## src/rtl/mem_port_arbiter.sv

```systemverilog
// Arbitrates one fixed-latency single-ported memory between fetch and data stages; one access in flight.
// Grant is combinational in IDLE; the response appears MEM_LAT cycles later.
// Data has priority, and a starvation bound forces a fetch grant.
module mem_port_arbiter #(
    parameter int ADDR_W     = 30,
    parameter int DATA_W     = 32,
    parameter int MEM_LAT    = 2,
    parameter int STARVE_MAX = 4
) (
    input  logic              clk,
    input  logic              reset,
    input  logic              if_req,
    input  logic [ADDR_W-1:0] if_addr,
    output logic              if_gnt,
    output logic              if_valid,
    output logic [DATA_W-1:0] if_rdata,
    input  logic              flush,
    input  logic              d_req,
    input  logic              d_we,
    input  logic [ADDR_W-1:0] d_addr,
    input  logic [DATA_W-1:0] d_wdata,
    output logic              d_gnt,
    output logic              d_valid,
    output logic [DATA_W-1:0] d_rdata,
    output logic              mem_en,
    output logic              mem_we,
    output logic [ADDR_W-1:0] mem_addr,
    output logic [DATA_W-1:0] mem_wdata,
    input  logic [DATA_W-1:0] mem_rdata,
    output logic              stall_if,
    output logic              busy
);
    localparam int LAT_W  = (MEM_LAT > 1) ? $clog2(MEM_LAT) : 1;
    localparam int CNT_W  = $clog2(STARVE_MAX + 1);
    localparam bit SINGLE = (MEM_LAT == 1);

    typedef enum logic {IDLE, WAIT} state_t;

    state_t             state;
    logic [LAT_W-1:0]   lat_cnt;
    logic [CNT_W-1:0]   starve_cnt;
    logic               owner_if;
    logic               owner_d;
    logic               owner_st;
    logic               cancel;

    logic idle;
    logic starved;
    logic done_wait;
    logic done_now;
    logic done_if;
    logic done_d;
    logic done_st;
    logic kill;

    assign idle    = (state == IDLE);
    assign starved = (starve_cnt == CNT_W'(STARVE_MAX));

    assign if_gnt    = idle && if_req && (!d_req || starved);
    assign d_gnt     = idle && d_req && !if_gnt;
    assign mem_en    = if_gnt || d_gnt;
    assign mem_we    = d_gnt && d_we;
    assign mem_addr  = d_gnt ? d_addr : if_addr;
    assign mem_wdata = mem_we ? d_wdata : '0;
    assign stall_if  = if_req && !if_gnt;
    assign busy      = (state == WAIT);

    // With MEM_LAT==1 the response is captured on the grant edge and no WAIT cycle exists.
    assign done_wait = (state == WAIT) && (lat_cnt == LAT_W'(1));
    assign done_now  = SINGLE && mem_en;
    assign done_if   = (done_wait && owner_if) || (done_now && if_gnt);
    assign done_d    = (done_wait && owner_d) || (done_now && d_gnt);
    assign done_st   = done_wait ? owner_st : d_we;
    assign kill      = flush || ((state == WAIT) && cancel);

    always_ff @(posedge clk) begin
        if (reset) begin
            state      <= IDLE;
            lat_cnt    <= '0;
            starve_cnt <= '0;
            owner_if   <= 1'b0;
            owner_d    <= 1'b0;
            owner_st   <= 1'b0;
            cancel     <= 1'b0;
            if_valid   <= 1'b0;
            d_valid    <= 1'b0;
            if_rdata   <= '0;
            d_rdata    <= '0;
        end else begin
            if_valid <= 1'b0;
            d_valid  <= 1'b0;

            if (!if_req || if_gnt) begin
                starve_cnt <= '0;
            end else if (d_gnt && !starved) begin
                starve_cnt <= starve_cnt + CNT_W'(1);
            end

            case (state)
                IDLE: begin
                    if (mem_en && !SINGLE) begin
                        state    <= WAIT;
                        lat_cnt  <= LAT_W'(MEM_LAT - 1);
                        owner_if <= if_gnt;
                        owner_d  <= d_gnt;
                        owner_st <= d_gnt && d_we;
                        cancel   <= if_gnt && flush;
                    end
                end
                WAIT: begin
                    if (owner_if && flush) begin
                        cancel <= 1'b1;
                    end
                    if (done_wait) begin
                        state    <= IDLE;
                        lat_cnt  <= '0;
                        owner_if <= 1'b0;
                        owner_d  <= 1'b0;
                        owner_st <= 1'b0;
                        cancel   <= 1'b0;
                    end else begin
                        lat_cnt <= lat_cnt - LAT_W'(1);
                    end
                end
                default: state <= IDLE;
            endcase

            // A cancelled fetch still consumes its slot but leaves if_rdata untouched.
            if (done_if && !kill) begin
                if_valid <= 1'b1;
                if_rdata <= mem_rdata;
            end
            if (done_d) begin
                d_valid <= 1'b1;
                d_rdata <= done_st ? '0 : mem_rdata;
            end
        end
    end
endmodule
```

## config.mk

```make
export PLATFORM = ihp-sg13g2
export DESIGN_NAME = mem_port_arbiter
export DESIGN_NICKNAME = d
export VERILOG_FILES = /design/src/rtl/mem_port_arbiter.sv
export SDC_FILE = /design/constraint.sdc
export NUM_CORES = 1
export LEC_CHECK = 0
export ABC_CLOCK_PERIOD_IN_PS = 1000
export BUFFER_PORTS_ARGS = -buffer_cell sg13g2_buf_4
export CAP_MARGIN = 20
export CORE_MARGIN = 25
export CORE_UTILIZATION = 46
export CTS_CLUSTER_DIAMETER = 120
export DETAILED_ROUTE_END_ITERATION = 16
export PLACE_DENSITY_LB_ADDON = 0.1
export SKIP_CTS_REPAIR_TIMING = 1
export SLEW_MARGIN = 20
export SYNTH_ARGS = -nofsm -noshare
export SYNTH_HDL_FRONTEND = slang
export SYNTH_SLANG_ARGS = --single-unit
```

## constraint.sdc

```tcl
create_clock -name clk -period 1 [get_ports clk]
set_input_delay 0.05 -clock clk [delete_from_list [all_inputs] [get_ports clk]]
set_output_delay 0.05 -clock clk [all_outputs]
set_load 0.05 [all_outputs]
```

======== Word-level counts from Yosys, hierarchy flattened ========
Index checks and enable logic that the tools add are counted.
operators by class
  add/subtract/negate cells ............... 2
  equal/unequal tests ..................... 4
  mux-type cells .......................... 23
  bitwise logic cells ..................... 1
  reductions and logical operators ........ 26
operators by type and width
  kind                 number
  $mux 32              2
  $mux 30              1
  $logic_and 1x1->1    14
  $mux 1               14
  $pmux 1 s2           6
  $logic_not 1->1      5
  $logic_or 1x1->1     4
  $reduce_and 2->1     2
  $add 3x1->3 const B  1
  $eq 3x3->1 const B   1
  $ne 3x1->1 const B   1
  $ne 2x1->1 const B   1
  $ne 2x2->1 const B   1
  $reduce_or 2->1      1
  $not 1->1            1
  $sub 1x1->1 const B  1
word-level totals
  bits in registers ....................... 75
  input bits .............................. 130
  logic and storage cells ................. 67

======== Logic depth before layout (Yosys ltp) ========
Gate-level depths: netlist (run 1).
  depth in word-level cells ............... 8
  mapped depth ............................ 7
  gate-level depth less buffers ........... 5

======== Least setup slack after synthesis (run 1) ========
No wires, ideal clock.
  kind .................................... register to register
  start ................................... reg state, in the netlist busy
  end ..................................... reg state, in the netlist busy
  library setup time ...................... 0.124 ns
  data arrival time ....................... 1.049 ns
  required time ........................... 0.876 ns
  path slack .............................. -0.173 ns
  stages on the path, launching flop included .. 6
  cell sequence ........................... dfrbpq_1 -> buf_8 -> buf_2 -> a21oi_1 -> nor2_1 -> nor2_1
between the ends
  longest elaborated chain between the ends .. 8
ends and longest elaborated chain
  what                             RTL line  text
  from (decl)                      39        state_t state;
  from (signal assigned)           78        state <= IDLE;
  from (signal assigned)           102       state <= WAIT;
  from (signal assigned)           115       state <= IDLE;
  $not 1->1 *                      --
  $logic_and 1x1->1 (2 in series)  59        assign if_gnt = idle && if_req && (!d_req || starved);
  $logic_not 1->1                  60        assign d_gnt = idle && d_req && !if_gnt;
  $logic_and 1x1->1                60
  $logic_or 1x1->1 *               61        assign mem_en = if_gnt || d_gnt;
  via mem_en                       25        output logic mem_en,
  $mux 1 *                         101       if (mem_en && !SINGLE) begin
  $pmux 1 s2 *                     99        case (state)
The timed path passes the listed nets; every way through them passes the cells marked *.
A chain may end at the register's enable or synchronous reset.

======== Worst setup path in the final report (run 1) ========
  start ................................... reg starve_cnt[2]
  end ..................................... out mem_wdata[26]
between the ends
  longest elaborated chain between the ends .. 7
ends and longest elaborated chain
  what                    RTL line  text
  from (decl)             41        logic [CNT_W-1:0] starve_cnt;
  from (signal assigned)  96        starve_cnt <= starve_cnt + CNT_W'(1);
  $eq 3x3->1              57        assign starved = (starve_cnt == CNT_W'(STARVE_MAX));
  $logic_or 1x1->1        59
  $logic_and 1x1->1       59
  $logic_not 1->1         60
  $logic_and 1x1->1       60
  $logic_and 1x1->1       62        assign mem_we = d_gnt && d_we;
  $mux 32                 64        assign mem_wdata = mem_we ? d_wdata : '0;
  to (decl)               28        output logic [DATA_W-1:0] mem_wdata,
Every way passes these cells.

==> impl_metrics.yaml, run 1 <==
outcome:
  status: "complete, but fails checks"
  violations: "fanout limit, setup timing"
cells_and_area:
  syn_to_final_growth_pct: 87.8
  nNetsFinal: 981
  final_cell_mix: "buf_4, nand2_1, buf_8, tiehi, dfrbpq_1"
  fin_area_um2: 13600
  insertedDiodeCount: 0
  final_common_cell: "buf_4"
  drive_gt1_share_pct: 40.3
  final_core_util_pct: 89.9
route:
  via_per_inst: 5.38
  wire_per_inst_um: 32.7
  vias: 4593
  wl_metal4_um: 809
  routed_wl_um: 27900
  antenna_left: 0
  drc: 0
  wl_metal2_um: 16900
  first_pass_iters: 5
  wl_metal3_um: 10200
  drt-initial-drc-count: 281
setup_path:
  crit_cells: 8
  worstPathRequired_ns: 0.95
  crit_start: "starve_cnt[2]"
  cp-start-kind: "flip-flop"
  slowest_delay_ns: 0.19
  cp.arrival_ns: 1.34
  worstPathMaxFanout: 8
  r2r_setup_slack_ns: -0.08
  critical_path_class: "flip-flop to output pin"
  r2r_end: "owner_if"
  r2r_start: "starve_cnt[1]"
  crit_family: "simple AND/OR/NAND/NOR gates"
  path_cells: "nor2b_2 > nand3_1 > buf_1 > nand2_2 > inv_4 > buf_8 > and2_1 > buf_8"
  cp-end-kind: "output pin"
  worstRegToRegCells: 6
  cp.buffers_inverters: 4
  cpMostUsedCell: "buf_8"
  crit_slowest_cell: "dfrbpq_1"
  endpoint: "mem_wdata[26]"
timing:
  maxSlewHeadroom_pct: 92.1
  rsz0062_at_grt: "yes"
  clock.fmax_mhz: 721
  drv_fanout: 1
  finClkSkew_ns: 0.00488
  timing.final.crit_share_pct: 139
  period_minus_slack_ns: 1.39
  slew_viol_final: 0
  finalSetupViolations: 67
  layout_setup_ws_ns: -0.386
  hold_violations: 0
  final.setup.tns_ns: -21.57
  tightest_slew_ns: 0.198
floorplanning:
  rows: 32
  die_w_um: 175
  fp.coreArea_um2: 15100
  initial_utilization_pct: 47.8
  die_h_um: 175
  io-pin-count: 264
  num_tap_cells: 0
  die-area_um2: 30700
power:
  p_total_uw: 7820
  leakage_uw: 0.272
  p_per_area_nw_per_um2: 576
  peakVddDrop_mv: 9.84
logic_synthesis:
  synth_simple_gate_area_share_pct: 23.9
  syn_area_um2: 7220
  yosysSeqAreaShare_pct: 50.9
  yosysWarnings: 1
  ys.flop_type: "dfrbpq_1"
  synthXorXnorAreaFrac_pct: 0
  synth-compound-area-share_pct: 10.3
  synth_cell_types: 29
  synth_comb_area_leader: "simple AND/OR/NAND/NOR gates"
  avgSynthCellArea_um2: 17.1
  ys_seq_elements: 75
  syn_inst: 423
  muxShareOfSynthArea_pct: 7.71
grt:
  grt_util_all_layers_pct: 10.2
  antenna_found_initial: 0
  grt_pass1_vias: 4383
  grt_max_degree: 17
  grt_pass1_wl_um: 34400
  grt_overflow_total: 0
clocking:
  cts_tree: "built"
  root_buffer: "buf_4"
  path_clk_slew_ns: 0.03
  clockBufferDepth: 2
  clk_latency_ns: 0.33
  h-tree-depth: 4
  clkSinkCount: 75
  numCtsBuffers: 17
placed_design:
  place_congestion: 0.662
  dpl.hpwl_um: 20700
  io_buffers: 263
  post-place-ws_ns: -0.0267
  placed_cell_area_um2: 11700
worst_hold_path:
  hold_path_class: "input port to flip-flop"
flow_run:
  max_cap_viol_count: 0
-- routing by layer --
layer | part of all wire, % | track usage (%) | vias to the layer above
Metal5 | 0 | 0 | -
Metal4 | 2.9 | 0 | 0
Metal3 | 37 | 14.7 | 132
Metal2 | 60 | 27.7 | 2199
Metal1 | - | - | 2262
-- logic make-up after synthesis --
| logic type | after synthesis |
|---|---|
| flops | 75 |
| other cells | 1 |
| mux | 30 |
| buf+inv | 41 |
| compound gates | 80 |
| simple gates | 196 |
-- registers in the layout, summed over array words and instances, names as in the netlist --
register,count
busy,1
cancel,1
d_rdata,32
d_valid,1
if_rdata,32
if_valid,1
lat_cnt,1
owner_d,1
owner_if,1
owner_st,1
starve_cnt,3
-- worst min-delay path by stage --
stage               slack, ns  cells past startpoint           from      endpoint
finish                   0.09                      5           d_we      owner_st
global route             0.08                      5           d_we      owner_st
floorplan                0.16                      2  mem_rdata[29]  if_rdata[29]
global placement         0.22                      3   mem_rdata[9]   if_rdata[9]
detailed placement       0.23                      3   mem_rdata[9]   if_rdata[9]
CTS                     -0.12                      3  mem_rdata[17]  if_rdata[17]
-- worst min-delay path: stages --
cell     delay (ns)
buf_4          0.06
and2_1         0.07
nand2_2        0.06
buf_1          0.08
a21oi_1        0.07
-- synthesized netlist by cell type, types with 3 or more instances --
cell type	n	area [µm²]
inv_1	4	21.8
nand2_1	102	740
nor2_1	7	50.8
buf_2	6	54.4
o21ai_1	4	36.3
nor2b_1	3	27.2
buf_1	15	109
mux2_2	7	140
a21oi_1	71	644
dfrbpq_1	75	3670
nand3b_1	34	432
nand2b_1	3	27.2
buf_8	12	283
nand3_1	3	27.2
and2_1	35	318
mux2_1	23	417
-- cell type report --
cell class / count / area, µm²
Timing Repair Buffer: 370 / 5810
Inverter: 6 / 43.5
Tie cell: 75 / 544
Multi-Input combinational cell: 306 / 3070
Fill cell: 421 / 1530
Clock buffer: 17 / 392
Sequential cell: 75 / 3680
Clock inverter: 5 / 27.2
-- metrics by stage --
stage	instances	hold WS, ns
global placement	787	0.222
CTS	809	-0.124
floorplan	497	0.156
detailed placement	787	0.227
finish	854	0.0928
global route	854	0.0811
-- power breakdown --
group | internal [µW] | switching [µW]
clock network | 1220 | 820
registers | 4110 | 21.8
logic | 886 | 760
Power figures use the tool's default switching activity.
==> run 2: changes to the inputs <==
- CORE_UTILIZATION: 46 -> 47
- CTS_BUF_LIST: unset -> sg13g2_buf_2
==> run 2 against run 1 <==
The flow still finishes with violations (fanout limit, setup timing). Clock skew increased by 0.026 ns. Cell area decreased by 0.40%. Clock-buffer cell count rose by 10. Global-route usage rose by 0.66 points. Critical endpoint is now mem_wdata[13]. Largest power group unchanged.
==> impl_metrics.yaml, run 2 (synthesis gave the netlist of run 1 again) <==
outcome:
  status: "complete, but fails checks"
  violations: "fanout limit, setup timing"
grt:
  antenna_found_initial: 0
  grt_max_degree: 17
  grt_overflow_total: 0
  grt_pass1_wl_um: 35900
  grt_util_all_layers_pct: 10.9
  grt_pass1_vias: 4313
route:
  vias: 5024
  wl_metal3_um: 10200
  wl_metal4_um: 1940
  drc: 0
  wl_metal2_um: 19500
  first_pass_iters: 5
  via_per_inst: 5.75
  drt-initial-drc-count: 506
  antenna_left: 0
  routed_wl_um: 31700
  wire_per_inst_um: 36.3
timing:
  slew_viol_final: 0
  layout_setup_ws_ns: -0.389
  drv_fanout: 1
  period_minus_slack_ns: 1.39
  rsz0062_at_grt: "yes"
  final.setup.tns_ns: -22.42
  finalSetupViolations: 72
  finClkSkew_ns: 0.0304
  clock.fmax_mhz: 720
  maxSlewHeadroom_pct: 92.3
  tightest_slew_ns: 0.193
  timing.final.crit_share_pct: 139
  hold_violations: 0
clocking:
  clk_latency_ns: 0.35
  clockBufferDepth: 2
  clkSinkCount: 75
  h-tree-depth: 4
  root_buffer: "buf_2"
  cts_tree: "built"
  numCtsBuffers: 17
  path_clk_slew_ns: 0.09
setup_path:
  crit_start: "starve_cnt[2]"
  crit_family: "simple AND/OR/NAND/NOR gates"
  worstPathRequired_ns: 0.95
  crit_slowest_cell: "dfrbpq_1"
  cp.arrival_ns: 1.34
  cp-start-kind: "flip-flop"
  critical_path_class: "flip-flop to output pin"
  slowest_delay_ns: 0.23
  r2r_start: "busy"
  cp.buffers_inverters: 4
  cp-end-kind: "output pin"
  path_cells: "nor2b_2 > nand3_1 > buf_1 > nand2_2 > inv_4 > buf_4 > and2_1 > buf_8"
  worstPathMaxFanout: 8
floorplanning:
  num_tap_cells: 0
  initial_utilization_pct: 48.4
  rows: 32
  fp.coreArea_um2: 14900
  die_w_um: 174
  io-pin-count: 264
  die-area_um2: 30300
  die_h_um: 174
cells_and_area:
  syn_to_final_growth_pct: 87.1
  multi_input_area_um2: 3050
  nFillCells: 397
  final_common_cell: "buf_4"
  instances_no_fill: 873
  nNetsFinal: 990
  final_cell_mix: "buf_4, nand2_1, buf_8, tiehi, dfrbpq_1"
  insertedDiodeCount: 0
  drive_gt1_share_pct: 40.5
  final-seq-area_um2: 3680
  reg_top3: "d_rdata (32), if_rdata (32), starve_cnt (3)"
worst_hold_path:
  hold_path_class: "input port to flip-flop"
  worstHoldStart: "d_req"
power:
  p_per_area_nw_per_um2: 521
  leakage_uw: 0.262
  peakVddDrop_mv: 15.7
  p_total_uw: 7040
placed_design:
  place_congestion: 0.590
  placedCellCount: 795
  io_buffers: 263
  dpl.hpwl_um: 22200
flow_run:
  max_cap_viol_count: 0
-- run 2: cell count changes in the layout (fill, tap and decap cells not counted), sizes merged --
| cell | previous run | this run |
|---|---|---|
| buf | 351 | 369 |
| dlygate4sd3 | 36 | 37 |
-- run 2: path summary, 6_finish.rpt --
path / slack (ns) / depth (start not counted) / to
hold reg to reg: 0.30 / 2 / d_rdata[20]
hold / removal: 0.06 / 4 / owner_if
setup / recovery: -0.39 / 8 / mem_wdata[13]
setup reg to reg: -0.04 / 6 / starve_cnt[2]
-- run 2: routing by layer --
metal,global-route usage (%),part of all wire (%)
Metal2,31.0,62
Metal3,14.2,32
Metal4,0.304,6.1
Metal5,0,0.038
-- run 2: metrics by stage --
| step | hold slack (ns) | cell area, µm² | utilization, % | worst slack (ns) |
|---|---|---|---|---|
| 3_3_place_gp | 0.216 | 11900 | 79.6 | 0.0239 |
| 3_5_place_dp | 0.214 | 11900 | 79.7 | -0.0115 |
| 5_1_grt | 0.0352 | 13500 | 90.6 | -0.500 |
| 2_1_floorplan | 0.156 | 7770 | - | -0.0267 |
| 6_report | 0.0570 | 13500 | 90.6 | -0.389 |
| 4_1_cts | -0.137 | 12200 | 81.5 | -0.366 |
-- run 2: layout make-up --
| cell class | count | share of cell area (%) |
|---|---|---|
| repair buffers | 379 | 43.8 |
| flip-flops and latches | 75 | 27.2 |
| multi-input cells | 306 | 22.6 |
| tie cells | 75 | 4.03 |
| clock buffers | 27 | 1.81 |
| inverters | 6 | 0.322 |
| clock inverters | 5 | 0.201 |
-- run 2: worst reg2reg max path: cells and delay by family, from the launching register on --
kind,cells,stage delay (ns)
flops,1,0.22
simple gates,1,0.12
buf+inv,3,0.27
compound gates,2,0.28
-- run 2: where the power goes --
group,total (µW),internal [µW],switching [µW]
logic,1670,885,783
clock network,1280,535,749
registers,4090,4070,24.0
==> run 3: changes to the inputs <==
- HOLD_SLACK_MARGIN: unset -> 0.1
==> run 3 against run 2 <==
The run still ends with fanout limit, setup timing unresolved. Global-route usage stayed put. Hold slack gained 0.11 ns. Cell area rose by 0.12%. Power increased by 0.13%. Critical path depth rose by 1. Wire length is 0.25% higher. First-iteration DRC count decreased by 4.0%. Final cell count is 0.11% higher. Flip-flop and latch count unchanged. Sequential share of layout area hardly changed. Clock-buffer cell count did not move. Clock power barely moved. Largest cell class unchanged. Largest power group unchanged.
==> impl_metrics.yaml, run 3 (synthesis gave the netlist of run 1 again) <==
timing:
  finalSetupViolations: 72
  hold_violations: 0
  slew_viol_final: 0
  period_minus_slack_ns: 1.43
  timing.final.crit_share_pct: 143
  clock.fmax_mhz: 700
  drv_fanout: 1
  tightest_slew_ns: 0.254
  maxSlewHeadroom_pct: 89.9
  finClkSkew_ns: 0.0254
  rsz0062_at_grt: "yes"
  layout_setup_ws_ns: -0.429
cells_and_area:
  syn_to_final_growth_pct: 87.3
  final_common_cell: "buf_4"
  instances_no_fill: 874
  drive_gt1_share_pct: 40.5
  nNetsFinal: 991
  fin_area_um2: 13500
  final_cell_mix: "buf_4, nand2_1, buf_8, tiehi, dfrbpq_1"
  insertedDiodeCount: 0
  final_core_util_pct: 90.7
  reg_top3: "d_rdata (32), if_rdata (32), starve_cnt (3)"
setup_path:
  path_cells: "buf_4 > dlygate4sd3_1 > nor2b_2 > and2_1 > nand2_2 > inv_4 > buf_4 > and2_1 > buf_4"
  worstPathRequired_ns: 0.95
  crit_family: "buffers and inverters"
  slowest_delay_ns: 0.42
  cp.buffers_inverters: 5
  worstPathMaxFanout: 8
  cpMostUsedCell: "buf_4"
  crit_slowest_cell: "dlygate4sd3_1"
  cp-end-kind: "output pin"
  critical_path_class: "input port to output pin"
  cp.arrival_ns: 1.38
  cp-start-kind: "input port"
route:
  wl_metal4_um: 1790
  first_pass_iters: 5
  via_per_inst: 5.80
  wl_metal3_um: 10500
  wire_per_inst_um: 36.3
  drc: 0
  antenna_left: 0
  vias: 5067
  drt-initial-drc-count: 486
  wl_metal2_um: 19400
  routed_wl_um: 31800
  routed.top_layer: "Metal4"
clocking:
  h-tree-depth: 4
  clkSinkCount: 75
  numCtsBuffers: 17
  clockBufferDepth: 2
  root_buffer: "buf_2"
  clk_latency_ns: 0.34
  cts_tree: "built"
  path_clk_slew_ns: 0.06
outcome:
  status: "complete, but fails checks"
  violations: "fanout limit, setup timing"
power:
  p_per_area_nw_per_um2: 521
  leakage_uw: 0.262
  peakVddDrop_mv: 8.54
worst_hold_path:
  hold_path_class: "input port to flip-flop"
floorplanning:
  die-area_um2: 30300
  num_tap_cells: 0
  die_h_um: 174
  fp.coreArea_um2: 14900
  die_w_um: 174
  io-pin-count: 264
  rows: 32
  initial_utilization_pct: 48.4
flow_run:
  max_cap_viol_count: 0
grt:
  grt_util_all_layers_pct: 10.9
  antenna_found_initial: 0
  grt_pass1_vias: 4313
  grt_pass1_wl_um: 35900
  grt_overflow_total: 0
  grt_max_degree: 17
placed_design:
  placedCellCount: 795
  placed_cell_area_um2: 11900
  place_congestion: 0.590
  dpl.hpwl_um: 22200
  io_buffers: 263
==> run 3: per-layer routing <==
metal / up-vias / GRT usage, %
Metal5: - / 0
Metal4: 0 / 0.304
Metal3: 240 / 14.2
Metal2: 2533 / 31.0
Metal1: 2294 / -
==> run 3: path summary, 6_finish.rpt <==
path	from	end	slack [ns]	cells past startpoint
max	d_req	mem_wdata[12]	-0.43	9
min	d_req	busy	0.16	6
max reg2reg	starve_cnt[2]	owner_if	-0.08	5
min reg2reg	d_rdata[20]	d_rdata[20]	0.30	2
==> run 3: area by class of cell <==
class	instances	area (µm²)
repair buffers	380	5940
flip-flops and latches	75	3680
multi-input cells	306	3050
fillers	388	1390
tie cells	75	544
clock buffers	27	245
inverters	6	43.5
clock inverters	5	27.2
==> run 3: worst register-to-register path: cells and delay by family (launching register included) <==
kind | cells | stage delay [ns]
AOI/OAI and AO/OA | 2 | 0.39
and+or+nand+nor | 2 | 0.22
DFF | 1 | 0.21
buffers and inverters | 1 | 0.13
==> run 3: stage by stage <==
| stage | total power [µW] | setup TNS, ns | hold WS, ns | setup slack (ns) |
|---|---|---|---|---|
| after floorplan | 4850 | -0.214 | 0.156 | -0.0267 |
| after global placement | 5450 | 0 | 0.216 | 0.0239 |
| after detailed placement | 5470 | -0.0116 | 0.214 | -0.0115 |
| after CTS | 6650 | -21.45 | -0.137 | -0.366 |
| after global routing | 7220 | -30.19 | 0.148 | -0.519 |
| final | 7050 | -23.40 | 0.163 | -0.429 |
==> run 3: power breakdown <==
part	internal (µW)	total, µW	switching (µW)
logic	887	1670	784
registers	4070	4090	25.2
clock network	535	1290	756
total	5490	7050	1560
